## config.mk

```make
export PLATFORM = asap7
export DESIGN_NAME = k12a_sequencer_flat
export DESIGN_NICKNAME = d
export VERILOG_FILES = /design/src/rtl/k12a_sequencer_if.sv /design/src/rtl/k12a_sequencer.sv /design/src/flat_wrapper.sv
export SDC_FILE = /design/constraint.sdc
export NUM_CORES = 1
export LEC_CHECK = 0
export ABC_AREA = 0
export BUFFER_PORTS_ARGS = -buffer_cell BUFx2_ASAP7_75t_R
export CORE_MARGIN = 1.5
export CORE_UTILIZATION = 50
export CORNER = WC
export CTS_BUF_LIST = BUFx4_ASAP7_75t_R BUFx8_ASAP7_75t_R
export DETAILED_ROUTE_END_ITERATION = 8
export PLACE_DENSITY = 0.82
export REMOVE_ABC_BUFFERS = 1
export SYNTH_ARGS = -nofsm -noshare
export SYNTH_HDL_FRONTEND = slang
export SYNTH_SLANG_ARGS = --single-unit
```

## constraint.sdc

```tcl
# times in ps, capacitances in fF
create_clock -name clock -period 560 [get_ports clock]
set_input_delay 84 -clock clock [delete_from_list [all_inputs] [get_ports clock]]
set_output_delay 84 -clock clock [all_outputs]
set_load 2 [all_outputs]
```

## src/rtl/k12a_sequencer_if.sv

```systemverilog
// ============================================================================
// Module      : k12a_sequencer_pkg / k12a_sequencer_if
// Description : Control-state types and the FSM/datapath/debug bundle that
//               connects to the k12a sequencer.
// Revision    : 1.0 - initial release
// ============================================================================
`default_nettype none

package k12a_sequencer_pkg;

    typedef enum logic [2:0] {
        STATE_FETCH1 = 3'd0,
        STATE_FETCH2 = 3'd1,
        STATE_FETCH3 = 3'd2,
        STATE_EXEC   = 3'd3,
        STATE_HALT   = 3'd4
    } state_t;

    typedef enum logic [1:0] {
        SKIP_SEL_0                  = 2'd0,
        SKIP_SEL_CONDITION          = 2'd1,
        SKIP_SEL_CONDITION_INVERTED = 2'd2,
        SKIP_SEL_HOLD               = 2'd3
    } skip_sel_t;

endpackage

interface k12a_sequencer_if
    import k12a_sequencer_pkg::*;
#(
    parameter int COUNTER_WIDTH = 16
);
    state_t                   next_state;
    logic                     inst_high_store;
    logic                     inst_low_store;
    logic                     skip_store;
    skip_sel_t                skip_sel;
    logic                     alu_condition;
    logic [7:0]               data_bus;
    logic                     run;
    logic                     step_req;
    logic                     resume;
    logic                     counter_clear;

    state_t                   state;
    logic [15:0]              inst;
    logic                     skip;
    logic                     cycle_enable;
    logic                     halted;
    logic                     stopped;
    logic                     retired;
    logic [COUNTER_WIDTH-1:0] retired_count;

    modport master (
        output next_state, inst_high_store, inst_low_store, skip_store,
               skip_sel, alu_condition, data_bus, run, step_req, resume,
               counter_clear,
        input  state, inst, skip, cycle_enable, halted, stopped, retired,
               retired_count
    );

    modport slave (
        input  next_state, inst_high_store, inst_low_store, skip_store,
               skip_sel, alu_condition, data_bus, run, step_req, resume,
               counter_clear,
        output state, inst, skip, cycle_enable, halted, stopped, retired,
               retired_count
    );

endinterface

`default_nettype wire

```

## src/rtl/k12a_sequencer.sv

```systemverilog
// ============================================================================
// Module      : k12a_sequencer
// Description : k12a control-state register, instruction register, skip flag,
//               debug run/step/resume gating and retired-instruction counter.
// Revision    : 1.0 - initial release
// ============================================================================
`default_nettype none

module k12a_sequencer
    import k12a_sequencer_pkg::*;
#(
    parameter int COUNTER_WIDTH = 16,
    parameter bit SYNC_DEBUG    = 1'b1
) (
    input wire              clock,
    input wire              reset_n,
    k12a_sequencer_if.slave bus
);

    logic                     w_run_s;
    logic                     w_step_s;
    logic                     w_resume_s;
    logic                     w_step_p;
    logic                     w_resume_p;
    logic                     w_cycle_enable;
    logic                     w_retire;

    state_t                   r_state;
    logic [7:0]               r_inst_high;
    logic [7:0]               r_inst_low;
    logic                     r_skip;
    logic                     r_retired;
    logic [COUNTER_WIDTH-1:0] r_count;
    logic                     r_step_prev;
    logic                     r_resume_prev;

    if (SYNC_DEBUG) begin : g_sync
        logic [1:0] r_run_sync;
        logic [1:0] r_step_sync;
        logic [1:0] r_resume_sync;

        always_ff @(posedge clock or negedge reset_n) begin
            if (!reset_n) begin
                r_run_sync    <= 2'b00;
                r_step_sync   <= 2'b00;
                r_resume_sync <= 2'b00;
            end else begin
                r_run_sync    <= {r_run_sync[0],    bus.run};
                r_step_sync   <= {r_step_sync[0],   bus.step_req};
                r_resume_sync <= {r_resume_sync[0], bus.resume};
            end
        end

        assign w_run_s    = r_run_sync[1];
        assign w_step_s   = r_step_sync[1];
        assign w_resume_s = r_resume_sync[1];
    end else begin : g_nosync
        assign w_run_s    = bus.run;
        assign w_step_s   = bus.step_req;
        assign w_resume_s = bus.resume;
    end

    assign w_step_p   = w_step_s   & ~r_step_prev;
    assign w_resume_p = w_resume_s & ~r_resume_prev;

    // Only the FETCH1 boundary is gated by debug; a started instruction runs to completion.
    always_comb begin
        w_cycle_enable = 1'b1;
        case (r_state)
            STATE_HALT:   w_cycle_enable = 1'b0;
            STATE_FETCH1: w_cycle_enable = w_run_s | w_step_p;
            default:      w_cycle_enable = 1'b1;
        endcase
    end

    assign w_retire = w_cycle_enable & (r_state != STATE_FETCH1) &
                      ((bus.next_state == STATE_FETCH1) || (bus.next_state == STATE_HALT));

    always_ff @(posedge clock or negedge reset_n) begin
        if (!reset_n) begin
            r_state       <= STATE_FETCH1;
            r_inst_high   <= 8'h00;
            r_inst_low    <= 8'h00;
            r_skip        <= 1'b0;
            r_retired     <= 1'b0;
            r_count       <= '0;
            r_step_prev   <= 1'b0;
            r_resume_prev <= 1'b0;
        end else begin
            r_step_prev   <= w_step_s;
            r_resume_prev <= w_resume_s;
            r_retired     <= w_retire;

            if (w_cycle_enable) begin
                r_state <= bus.next_state;
            end else if ((r_state == STATE_HALT) && w_resume_p) begin
                r_state <= STATE_FETCH1;
            end

            if (bus.inst_high_store && w_cycle_enable) begin
                r_inst_high <= bus.data_bus;
            end
            if (bus.inst_low_store && w_cycle_enable) begin
                r_inst_low <= bus.data_bus;
            end

            if (bus.skip_store && w_cycle_enable) begin
                case (bus.skip_sel)
                    SKIP_SEL_0:                  r_skip <= 1'b0;
                    SKIP_SEL_CONDITION:          r_skip <= bus.alu_condition;
                    SKIP_SEL_CONDITION_INVERTED: r_skip <= ~bus.alu_condition;
                    default:                     r_skip <= r_skip;
                endcase
            end

            // Clear takes priority over a coincident retire.
            if (bus.counter_clear) begin
                r_count <= '0;
            end else if (w_retire) begin
                r_count <= r_count + COUNTER_WIDTH'(1);
            end
        end
    end

    assign bus.state         = r_state;
    assign bus.inst          = {r_inst_high, r_inst_low};
    assign bus.skip          = r_skip;
    assign bus.cycle_enable  = w_cycle_enable;
    assign bus.halted        = (r_state == STATE_HALT);
    assign bus.stopped       = (r_state == STATE_FETCH1) & ~w_run_s & ~w_step_p;
    assign bus.retired       = r_retired;
    assign bus.retired_count = r_count;

endmodule

`default_nettype wire

```

## src/flat_wrapper.sv

```systemverilog
// flat-port wrapper written by rule: the top's interface ports become plain ports
module k12a_sequencer_flat import k12a_sequencer_pkg::*;
#(
    parameter int COUNTER_WIDTH = 16,
    parameter bit SYNC_DEBUG    = 1'b1
)
  (clock, reset_n, bus_next_state, bus_inst_high_store, bus_inst_low_store, bus_skip_store, bus_skip_sel, bus_alu_condition, bus_data_bus, bus_run, bus_step_req, bus_resume, bus_counter_clear, bus_state, bus_inst, bus_skip, bus_cycle_enable, bus_halted, bus_stopped, bus_retired, bus_retired_count);
  k12a_sequencer_if #(.COUNTER_WIDTH(COUNTER_WIDTH)) bus_i ();
  input wire clock;
  input wire reset_n;
  input wire logic [$bits(bus_i.next_state)-1:0] bus_next_state;
  input wire logic [$bits(bus_i.inst_high_store)-1:0] bus_inst_high_store;
  input wire logic [$bits(bus_i.inst_low_store)-1:0] bus_inst_low_store;
  input wire logic [$bits(bus_i.skip_store)-1:0] bus_skip_store;
  input wire logic [$bits(bus_i.skip_sel)-1:0] bus_skip_sel;
  input wire logic [$bits(bus_i.alu_condition)-1:0] bus_alu_condition;
  input wire logic [$bits(bus_i.data_bus)-1:0] bus_data_bus;
  input wire logic [$bits(bus_i.run)-1:0] bus_run;
  input wire logic [$bits(bus_i.step_req)-1:0] bus_step_req;
  input wire logic [$bits(bus_i.resume)-1:0] bus_resume;
  input wire logic [$bits(bus_i.counter_clear)-1:0] bus_counter_clear;
  output wire logic [$bits(bus_i.state)-1:0] bus_state;
  output wire logic [$bits(bus_i.inst)-1:0] bus_inst;
  output wire logic [$bits(bus_i.skip)-1:0] bus_skip;
  output wire logic [$bits(bus_i.cycle_enable)-1:0] bus_cycle_enable;
  output wire logic [$bits(bus_i.halted)-1:0] bus_halted;
  output wire logic [$bits(bus_i.stopped)-1:0] bus_stopped;
  output wire logic [$bits(bus_i.retired)-1:0] bus_retired;
  output wire logic [$bits(bus_i.retired_count)-1:0] bus_retired_count;
  assign bus_i.next_state = bus_next_state;
  assign bus_i.inst_high_store = bus_inst_high_store;
  assign bus_i.inst_low_store = bus_inst_low_store;
  assign bus_i.skip_store = bus_skip_store;
  assign bus_i.skip_sel = bus_skip_sel;
  assign bus_i.alu_condition = bus_alu_condition;
  assign bus_i.data_bus = bus_data_bus;
  assign bus_i.run = bus_run;
  assign bus_i.step_req = bus_step_req;
  assign bus_i.resume = bus_resume;
  assign bus_i.counter_clear = bus_counter_clear;
  assign bus_state = bus_i.state;
  assign bus_inst = bus_i.inst;
  assign bus_skip = bus_i.skip;
  assign bus_cycle_enable = bus_i.cycle_enable;
  assign bus_halted = bus_i.halted;
  assign bus_stopped = bus_i.stopped;
  assign bus_retired = bus_i.retired;
  assign bus_retired_count = bus_i.retired_count;
  k12a_sequencer #(.COUNTER_WIDTH(COUNTER_WIDTH), .SYNC_DEBUG(SYNC_DEBUG)) u_core (.clock(clock), .reset_n(reset_n), .bus(bus_i));
endmodule
```

# Word-level counts from Yosys, hierarchy flattened
# Index checks and enable logic that the tools add are counted.
# word_totals
inputBits	23
output_inout_bits	40
regBits	45
# op_classes
reduce_logical	13
add_sub_neg	1
n_mux	6
eq_ne	4
bitwise	12
# op_table
operator	n
2-to-1 mux 16 bit	2
adder 16 x 1 -> 16 bit (second input constant)	1
AND 1 bit	6
== test 3 bit (second input constant)	2
zero test 3 bit	2
2-to-1 mux 3 bit	2
nonzero test 3 bit	2
inverter 1 bit	5
logical AND 1 bit	4
nonzero test 2 bit	2
one-hot mux 1 bit (3 select lines)	1
== test 2 x 1 -> 1 bit (second input constant)	1
== test 2 bit (second input constant)	1
zero test 2 bit	1
one-hot mux 1 bit (2 select lines)	1
AND reduction 2 bit	1
logical OR 1 bit	1
bitwise OR 1 bit	1

# Depth between registers and ports, before layout
# Gate-level depths: netlist (run 1).
# logic_depth
word_depth	8
ltp_mapped	8
depth_no_buf	5

# Worst setup path before layout (run 1)
# Ideal clock, no wire load.
# synth_path
path_type	reg-to-reg
startpoint	register u_core.r_count[0] (netlist: u_core.bus.retired_count[0])
endpoint	register u_core.r_count[14] (netlist: u_core.bus.retired_count[14])
required_ps	527.5
setup_time_ps	32.5
arrival_ps	420.3
path_stages_with_launch	9
path_slack_ps	107.3
n_path_buf	3
path_cell_list	DFFASRHQNx1 > OR3x1 > OR3x1 > BUFx6f > OR4x1 > BUFx6f > OAI21x1 > OA211x2 > BUFx6f
# synth_between
elab_chain_cells	3
# synth_lines
element	line	source
start: declaration	k12a_sequencer.sv:33	logic [COUNTER_WIDTH-1:0] r_count;
start signal: assignment	k12a_sequencer.sv:120	r_count <= r_count + COUNTER_WIDTH'(1);
adder 16 x 1 -> 16 bit	k12a_sequencer.sv:120	
2-to-1 mux 16 bit	k12a_sequencer.sv:119	end else if (w_retire) begin
2-to-1 mux 16 bit	k12a_sequencer.sv:117	if (bus.counter_clear) begin
# Every way passes these cells. The select of a mux whose other input is x is not followed.
# A chain may end at the register's enable or synchronous reset.

# Final worst setup path (run 1)
# layout_path
startpoint	register u_core.r_state[1] (netlist: u_core.bus.state[1])
endpoint	output bus_cycle_enable
# layout_between
elab_chain_cells	2
# layout_lines
element	line	source
start: declaration	k12a_sequencer.sv:28	state_t r_state;
start signal: assignment	k12a_sequencer.sv:95	r_state <= bus.next_state;
== test 3 bit / zero test 3 bit (equally long branches)	k12a_sequencer.sv:69	case (r_state)
one-hot mux 1 bit (2 select lines) (*)	k12a_sequencer.sv:69	
end: declaration	flat_wrapper.sv:25	output wire logic [$bits(bus_i.cycle_enable)-1:0] bus_cycle_enable;
# Mark *: on every way between the ends. The rest lies on a longest branch, timed or not.

==> flow_summary.yaml, run 1 <==
status:
  status: "completed"
floorplanning:
  ios: 63
  core_area_um2: 55.5
  die_w_um: 10.7
  dieArea_um2: 114
  die_y_um: 10.7
  rows: 27
  start_util_pct: 53.0
worst_setup_path:
  crit_required_ps: 476
  critPathKind: "register to primary output"
  start_kind: "register"
  cp_max_fo: 19
  endpoint_kind: "primary output"
  rr_worst_depth: 5
  crit_arrival_ps: 441
power:
  p_seq_share_pct: 45.7
  vdd_drop_max_v: 0.00112
  leakagePower_nw: 352
  clockPowerShare_pct: 27.6
  p_switching_uw: 49.4
  powerDensity_mw_per_mm2: 3840
  combPwrFrac_pct: 26.6
  switching_share_pct: 34.2
  intPower_uw: 95.0
  power_uw: 145
drt:
  drt_iter0_markers: 80
  wl_per_cell_um: 1.48
  first_pass_iters: 4
  drc: 0
  ant_nets: 0
  wirelength_um: 542
  vias_per_cell: 5.60
  vias: 2043
placed_design:
  dp_hpwl_um: 439
  io_buffers: 62
  gp_congestion: 0.550
synth:
  syn_area_per_cell_um2: 0.146
  yosys_warnings: 1
  postSynthRegisterBits: 45
  yosys.area.top_type_share_pct: 58.0
  synth_cells: 201
  synth_area_leaders: "DFFASRHQNx1 (58%), AND3x1 (7.4%), INVx1 (7.3%)"
  synthesis.area_um2: 29.4
  synth_cell_type_count: 20
  seq_area_frac_synth_pct: 58.0
  synthFlopType: "DFFASRHQNx1"
  async_flop_share_pct: 100
  yosys-top-cells-count: "INVx1 (49), DFFASRHQNx1 (45), AND3x1 (25)"
  yosysMostFrequentCell: "INVx1"
  synth.largest_area_cell: "DFFASRHQNx1"
timing:
  worstMarginPinSlew_ps: 217
  post-route-period-util_pct: 93.8
  slew_headroom_pct: 32.1
  rsz0062_at_grt: "no"
  hold_violations: 0
  fmax_mhz: 1900
  setup_tns_ps: 0
  finClkSkew_ps: 5.42
  finalCriticalPeriod_ps: 525
  setup_viol: 0
  slew_viol_final: 0
finish:
  fillers: 313
  drive_gt1_share_pct: 30.5
  diodes: 0
  nets: 333
  synthToLayoutAreaGrowth_pct: 28.2
clock_network:
  ctsResizeCount: 0
  htree_levels: 2
  clk_latency_ps: 83
  cts_buffers: 5
  cts_max_path_buffers: 2
  path_clk_slew_ps: 41
  cts_tree: "built"
  root_buffer: "BUFx4"
  clock-sinks: 45
job:
  maxCapViolations: 0
grt:
  overflow: 0
  grt_pass1_wl_um: 888
  grt_util_all_layers_pct: 6.09
  grt_start_max_net_pins: 35
  grt_pass1_vias: 1991
worst_hold_path:
  hp-class: "primary input to register"
  worstHoldPathCells: 2
==> critical path, stage by stage, from the launching register on <==
cell and delay [ps]:
DFFASRHQNx1 119, NAND2x1 51, AO21x1 113, BUFx2 70
==> layout make-up <==
type / instances / area, um^2 / share of cell area [%]
flip-flops and latches: 45 / 17.1 / 45.3
multi-input cells: 97 / 9.27 / 24.6
repair buffers: 67 / 4.88 / 13.0
inverters: 49 / 2.14 / 5.69
tie cells: 45 / 1.97 / 5.22
well taps: 54 / 1.57 / 4.18
clock buffers: 5 / 0.510 / 1.35
clock inverters: 3 / 0.262 / 0.697
==> cell usage in the layout, fill, tap and decap left out <==
cell type	count
INVx3	2
NAND2x1	11
INVx6	1
OR3x1	11
AO21x1	19
OA21x2	4
BUFx4	5
AND4x1	1
INVx1	49
NOR2x1	1
OR2x2	3
OAI21x1	6
OR4x1	2
AO211x2	1
TIEHIx1	45
AOI21x1	1
BUFx2	67
DFFASRHQNx1	45
AND2x2	5
XNOR2x2	3
OA211x2	4
AND3x1	25
==> repair_timing <==
item                                   in CTS  in global routing
endpoints found under the hold margin       3                  0
hold buffers                                3                  0
setup buffers                               0                  0
==> power groups by stage <==
stage | sequential, mW | combinational (mW) | clock, mW
4_1_cts | 0.0662 | 0.0390 | 0.0405
2_1_floorplan | 0.0673 | 0.0235 | 0
3_3_place_gp | 0.0676 | 0.0383 | 0
6_report | 0.0662 | 0.0386 | 0.0400
5_1_grt | 0.0665 | 0.0411 | 0.0427
3_5_place_dp | 0.0678 | 0.0386 | 0
==> registers in the layout (all words and copies together) (netlist names) <==
register                     count
u_core.g_sync.r_run_sync         2
u_core.r_inst_high               8
u_core.bus.retired_count        16
u_core.g_sync.r_resume_sync      2
u_core.r_resume_prev             1
u_core.bus.skip                  1
u_core.bus.state                 3
u_core.r_inst_low                8
u_core.bus.retired               1
u_core.r_step_prev               1
u_core.g_sync.r_step_sync        2
==> final timing paths <==
| path | endpoint | start | slack [ps] |
|---|---|---|---|
| worst max-delay path | bus_cycle_enable | u_core.bus.state[1]$_DFFE_PN0P_ | 35 |
| worst min-delay path | u_core.g_sync.r_step_sync[0]$_DFF_PN0_ | bus_step_req | 22 |
| worst max register to register | u_core.bus.retired_count[15]$_DFFE_PN0P_ | u_core.bus.retired_count[0]$_DFFE_PN0P_ | 99 |
| worst min register to register | u_core.g_sync.r_resume_sync[1]$_DFF_PN0_ | u_core.g_sync.r_resume_sync[0]$_DFF_PN0_ | 68 |
| max in group asynchronous | u_core.r_inst_high[3]$_DFFE_PN0P_ | reset_n | 378 |
| min in group asynchronous | u_core.bus.retired_count[4]$_DFFE_PN0P_ | reset_n | 36 |
==> metal layers <==
metal	up-vias	routed length (um)	share of wire, %	global-route usage (%)
M4	26	84	15	4.34
M3	136	250	46	11.9
M5	0	18	3.3	1.63
M6	0	0	0	0
M2	1083	188	35	12.1
M1	798	-	-	-
M7	-	0	0	0
==> cells by family (layout without fill, tap and decap cells) <==
| kind of cell | after synthesis | count (layout) | share of synthesized area [%] |
|---|---|---|---|
| flops | 45 | 45 | 58.0 |
| xor+xnor | 3 | 3 | 1.64 |
| buf+inv | 58 | 124 | 10.3 |
| other cells | 1 | 45 | 0.149 |
| simple gates | 59 | 59 | 17.7 |
| compound gates | 35 | 35 | 12.2 |
==> metrics by stage <==
step	std cells	cell area, um^2	worst slack, ps	util [%]	hold slack [ps]
3_3_place_gp	354	36.7	111	66.1	67.9
3_5_place_dp	354	36.7	104	66.1	68.8
4_1_cts	365	37.7	33.7	67.9	20.0
2_1_floorplan	236	30.4	123	-	55.8
6_report	365	37.7	34.8	67.9	21.5
5_1_grt	365	37.7	18.2	67.9	17.8
Power figures use the tool's default switching activity.
==> inputs of run 2 (changes only) <==
CORE_UTILIZATION = 40   (was 50)
PLACE_DENSITY = 0.7   (was 0.82)
==> run 2 against run 1 <==
Clock power down 3%. Wire length rose by 3.5%. Clock skew decreased by 1.0 ps. Hold slack improved by 2.7 ps. Final cell count up 2.5%. Sequential share of layout area down 0.31 points.
==> flow_summary.yaml, run 2 (synthesis gave the netlist of run 1 again) <==
timing:
  slew_viol_final: 0
  fin_hold_ws_ps: 24.3
  worstMarginPinSlew_ps: 233
  post-route-period-util_pct: 94.4
  hold_violations: 0
  setup_tns_ps: 0
  rsz0062_at_grt: "no"
  slew_headroom_pct: 27.1
  setup_viol: 0
  finalCriticalPeriod_ps: 528
  fmax_mhz: 1890
  finClkSkew_ps: 4.39
  setup_ws_ps: 31.6
power:
  vdd_drop_max_v: 0.00112
  power_uw: 144
  powerDensity_mw_per_mm2: 3790
  leakagePower_nw: 352
worst_setup_path:
  endpoint_kind: "primary output"
  start_kind: "register"
  slowest_delay_ps: 120
  crit_arrival_ps: 444
  cp_cell_sequence: "NAND2x1, AO21x1, BUFx2"
  critPathSlowestCell: "AO21x1"
  rr_worst_depth: 5
  cp_max_fo: 21
  r2r_start: "u_core.bus.retired_count[7]$_DFFE_PN0P_"
  critPathKind: "register to primary output"
  r2r_slack_ps: 118
  rr_endpoint: "u_core.bus.retired_count[15]$_DFFE_PN0P_"
  crit_required_ps: 476
drt:
  drt_iter0_markers: 62
  ant_nets: 0
  vias_per_cell: 5.50
  first_pass_iters: 2
  wirelength_um: 561
  drc: 0
  vias: 2058
  wl_per_cell_um: 1.50
floorplanning:
  die_w_um: 11.6
  die_y_um: 11.6
  dieArea_um2: 134
  core_area_um2: 71.4
  ios: 63
  rows: 31
  start_util_pct: 41.2
finish:
  drive_gt1_share_pct: 30.8
  final_common_cell: "BUFx2"
  fillers: 393
  fin_cells: 374
  nets: 334
  largest_reg_flops: 16
  final_cell_mix: "BUFx2 (68), INVx1 (49), DFFASRHQNx1 (45), TIEHIx1 (45), AND3x1 (25)"
  synthToLayoutAreaGrowth_pct: 29.1
  final_core_util_pct: 53.1
  fin_area_um2: 37.9
  diodes: 0
clock_network:
  root_buffer: "BUFx4"
  cts_buffers: 5
  cts_max_path_buffers: 2
  clk_latency_ps: 81
  path_clk_slew_ps: 37
  clock-sinks: 45
  htree_levels: 2
  cts_tree: "built"
grt:
  grt_start_max_net_pins: 35
  grt_util_all_layers_pct: 5.12
  grt_pass1_vias: 1979
  overflow: 0
  grt_pass1_wl_um: 907
placed_design:
  io_buffers: 62
  gp_congestion: 0.542
  dp_cells: 363
  dp_hpwl_um: 438
  place_ws_ps: 126
  placed_area_um2: 37.0
worst_hold_path:
  hp-class: "primary input to register"
  worstHoldPathCells: 2
  hold_path_startpoint: "bus_step_req"
  hold_end: "u_core.g_sync.r_step_sync[0]$_DFF_PN0_"
status:
  status: "completed"
job:
  maxCapViolations: 0
==> run 2: routing by layer <==
metal	vias to the layer above	part of all wire, %	wire length (um)	GRT usage (%)
M3	128	46	257	9.89
M7	-	0	0	0
M5	0	4.1	23	1.59
M1	800	-	-	-
M6	0	0	0	0
M4	30	14	77	3.52
M2	1100	36	203	10.2
==> run 2: what timing repair did <==
item	in CTS	in global routing
hold buffers	3	0
endpoints found under the setup margin	0	0
endpoints found under the hold margin	3	0
setup buffers	0	0
gates resized for setup	0	0
==> run 2: worst max path at each step <==
stage | from | endpoint | slack (ps) | cells after the start
6_report | u_core.bus.state[1]$_DFFE_PN0P_ | bus_cycle_enable | 32 | 3
5_1_grt | u_core.bus.state[1]$_DFFE_PN0P_ | bus_cycle_enable | 10 | 3
4_1_cts | u_core.bus.state[1]$_DFFE_PN0P_ | bus_cycle_enable | 30 | 3
3_5_place_dp | u_core.bus.state[1]$_DFFE_PN0P_ | bus_cycle_enable | 126 | 3
3_3_place_gp | u_core.bus.retired_count[7]$_DFFE_PN0P_ | u_core.bus.retired_count[15]$_DFFE_PN0P_ | 132 | 5
2_1_floorplan | u_core.bus.retired_count[0]$_DFFE_PN0P_ | u_core.bus.retired_count[15]$_DFFE_PN0P_ | 123 | 5
==> run 2: where the power goes <==
part | leakage, nW | internal (mW) | total, mW | switching, mW
Clock | 11.3 | 0.0159 | 0.0390 | 0.0231
Combinational | 243 | 0.0170 | 0.0385 | 0.0212
Sequential | 98.2 | 0.0630 | 0.0661 | 0.00298
==> run 2: area by class of cell <==
cell class                 count  area, um^2  share of cell area (%)
sequential                    45        17.1                    45.0
clock buffer                   6       0.612                    1.61
clock inverter                 2       0.117                   0.307
tap                           62        1.81                    4.77
multi-input combinational     97        9.27                    24.4
tie                           45        1.97                    5.19
timing repair buffer          68        4.96                    13.1
inverter                      49        2.14                    5.65
==> run 2: critical path: cells and delay by family, from the launching register on <==
| family | cells | cell delay [ps] |
|---|---|---|
| flip-flops | 1 | 117 |
| AO/OA/AOI/OAI | 1 | 120 |
| buffers and inverters | 1 | 72 |
| AND/OR/NAND/NOR | 1 | 50 |
==> inputs of run 3 (changes only) <==
CORE_MARGIN = not set   (was 1.5)
CTS_BUF_LIST = BUFx4_ASAP7_75t_R   (was BUFx4_ASAP7_75t_R BUFx8_ASAP7_75t_R)
==> run 3 against run 2 <==
First-iteration DRC count down 9.7%. Clock skew is 1.0 ps higher. Utilization is 0.061 points lower. Sequential power about the same. Count of clock-buffer cells in the layout down 1. Sequential share of layout area up 0.052 points. Wire length decreased by 7.8%. Design area shrank 0.12%. Hold slack lost 0.81 ps. Critical path depth did not move. Non-clock buffer count is 1 lower. Flip-flop and latch count did not move. Critical path type unchanged. Largest power group unchanged. Highest routed layer unchanged.
==> flow_summary.yaml, run 3 (synthesis gave the netlist of run 1 again) <==
status:
  status: "completed"
finish:
  fin_cells: 373
  final_core_util_pct: 53.1
  fin_area_um2: 37.9
  drive_gt1_share_pct: 30.9
  synthToLayoutAreaGrowth_pct: 28.9
  largest_reg_flops: 16
  nets: 333
  final_cell_mix: "BUFx2 (67), INVx1 (49), DFFASRHQNx1 (45), TIEHIx1 (45), AND3x1 (25)"
  final_common_cell: "BUFx2"
  diodes: 0
clock_network:
  postCtsSetupBuffers: 0
  cts_tree: "built"
  path_clk_slew_ps: 39
  clock-sinks: 45
  root_buffer: "BUFx4"
  cts_buffers: 5
  htree_levels: 2
  cts_max_path_buffers: 2
  clk_latency_ps: 82
grt:
  grt_pass1_vias: 1977
  grt_start_max_net_pins: 35
  overflow: 0
  grt_pass1_wl_um: 872
  grt_util_all_layers_pct: 5.97
drt:
  wirelength_um: 517
  vias: 2071
  wl_per_cell_um: 1.39
  drt_iter0_markers: 56
  first_pass_iters: 3
  vias_per_cell: 5.55
  ant_nets: 0
  drc: 0
worst_setup_path:
  crit_required_ps: 476
  cp_max_fo: 23
  critPathKind: "register to primary output"
  critPathSlowestCell: "DFFASRHQNx1"
  crit_start: "u_core.bus.state[1]$_DFFE_PN0P_"
  slowest_delay_ps: 118
  start_kind: "register"
  endpoint_kind: "primary output"
  cp_cell_sequence: "NAND2x1, AO21x2, BUFx2"
  crit_arrival_ps: 396
  crit_family: "flip-flops"
  cp_num_buf_inv: 1
  r2r_start: "u_core.bus.retired_count[7]$_DFFE_PN0P_"
floorplanning:
  rows: 31
  die_w_um: 10.6
  ios: 63
  start_util_pct: 41.2
  dieArea_um2: 112
  core_area_um2: 71.4
  die_y_um: 10.6
timing:
  setup_viol: 0
  hold_violations: 0
  worstMarginPinSlew_ps: 227
  finClkSkew_ps: 5.40
  setup_tns_ps: 0
  finalCriticalPeriod_ps: 480
  setup_ws_ps: 80.5
  slew_headroom_pct: 29.1
  rsz0062_at_grt: "no"
  fmax_mhz: 2090
  slew_viol_final: 0
  post-route-period-util_pct: 85.6
  fin_hold_ws_ps: 23.5
placed_design:
  dp_cells: 362
  io_buffers: 62
  gp_congestion: 0.547
  place_ws_ps: 119
  dp_hpwl_um: 401
  placed_area_um2: 36.9
power:
  leakagePower_nw: 352
  powerDensity_mw_per_mm2: 3780
  power_uw: 143
  vdd_drop_max_v: 0.00124
worst_hold_path:
  hold_path_startpoint: "bus_resume"
  hp-class: "primary input to register"
job:
  maxCapViolations: 0
==> run 3: cell count changes in the layout (fill, tap and decap cells not counted), sizes merged <==
| cell | change |
|---|---|
| INV | +1 |
| BUF | -2 |
==> run 3: where the power goes <==
group | switching (mW) | internal, mW | leakage, nW
registers | 0.00303 | 0.0630 | 98.2
clock network | 0.0245 | 0.0145 | 11.8
logic | 0.0210 | 0.0168 | 242
total | 0.0485 | 0.0943 | 352
==> run 3: worst paths after layout <==
kind | endpoint | slack (ps) | depth (start not counted)
max reg2reg | u_core.bus.retired_count[15]$_DFFE_PN0P_ | 120 | 5
max | bus_cycle_enable | 80 | 3
min | u_core.g_sync.r_resume_sync[0]$_DFF_PN0_ | 23 | 2
min in group asynchronous | u_core.r_inst_low[7]$_DFFE_PN0P_ | 37 | 1
min reg2reg | u_core.g_sync.r_step_sync[1]$_DFF_PN0_ | 67 | 1
max in group asynchronous | u_core.bus.retired_count[11]$_DFFE_PN0P_ | 369 | 2
==> run 3: layer usage <==
layer | wire length, um | global-route usage (%)
M2 | 186 | 12.2
M3 | 240 | 11.0
M4 | 68 | 4.16
M5 | 22 | 2.09
M6 | 0 | 0
M7 | 0 | 0
==> run 3: layout make-up <==
type | instances | area [um^2]
inverters | 49 | 2.14
multi-input cells | 97 | 9.29
clock buffers | 5 | 0.510
clock inverters | 3 | 0.233
flip-flops and latches | 45 | 17.1
repair buffers | 67 | 4.88
tie cells | 45 | 1.97
fillers | 428 | 33.5
well taps | 62 | 1.81
==> run 3: worst reg2reg max path, delay by kind of cell, from the launching register on <==
family / cells / stage delay [ps]
and+or+nand+nor: 4 / 264
DFF: 1 / 119
AOI/OAI and AO/OA: 1 / 30
==> run 3: repair_timing <==
action | 4_1_cts | 5_1_grt
gates resized for setup | 0 | 1
setup endpoints to repair | 0 | 1
endpoints found under the hold margin | 3 | 0
hold buffers | 3 | 0
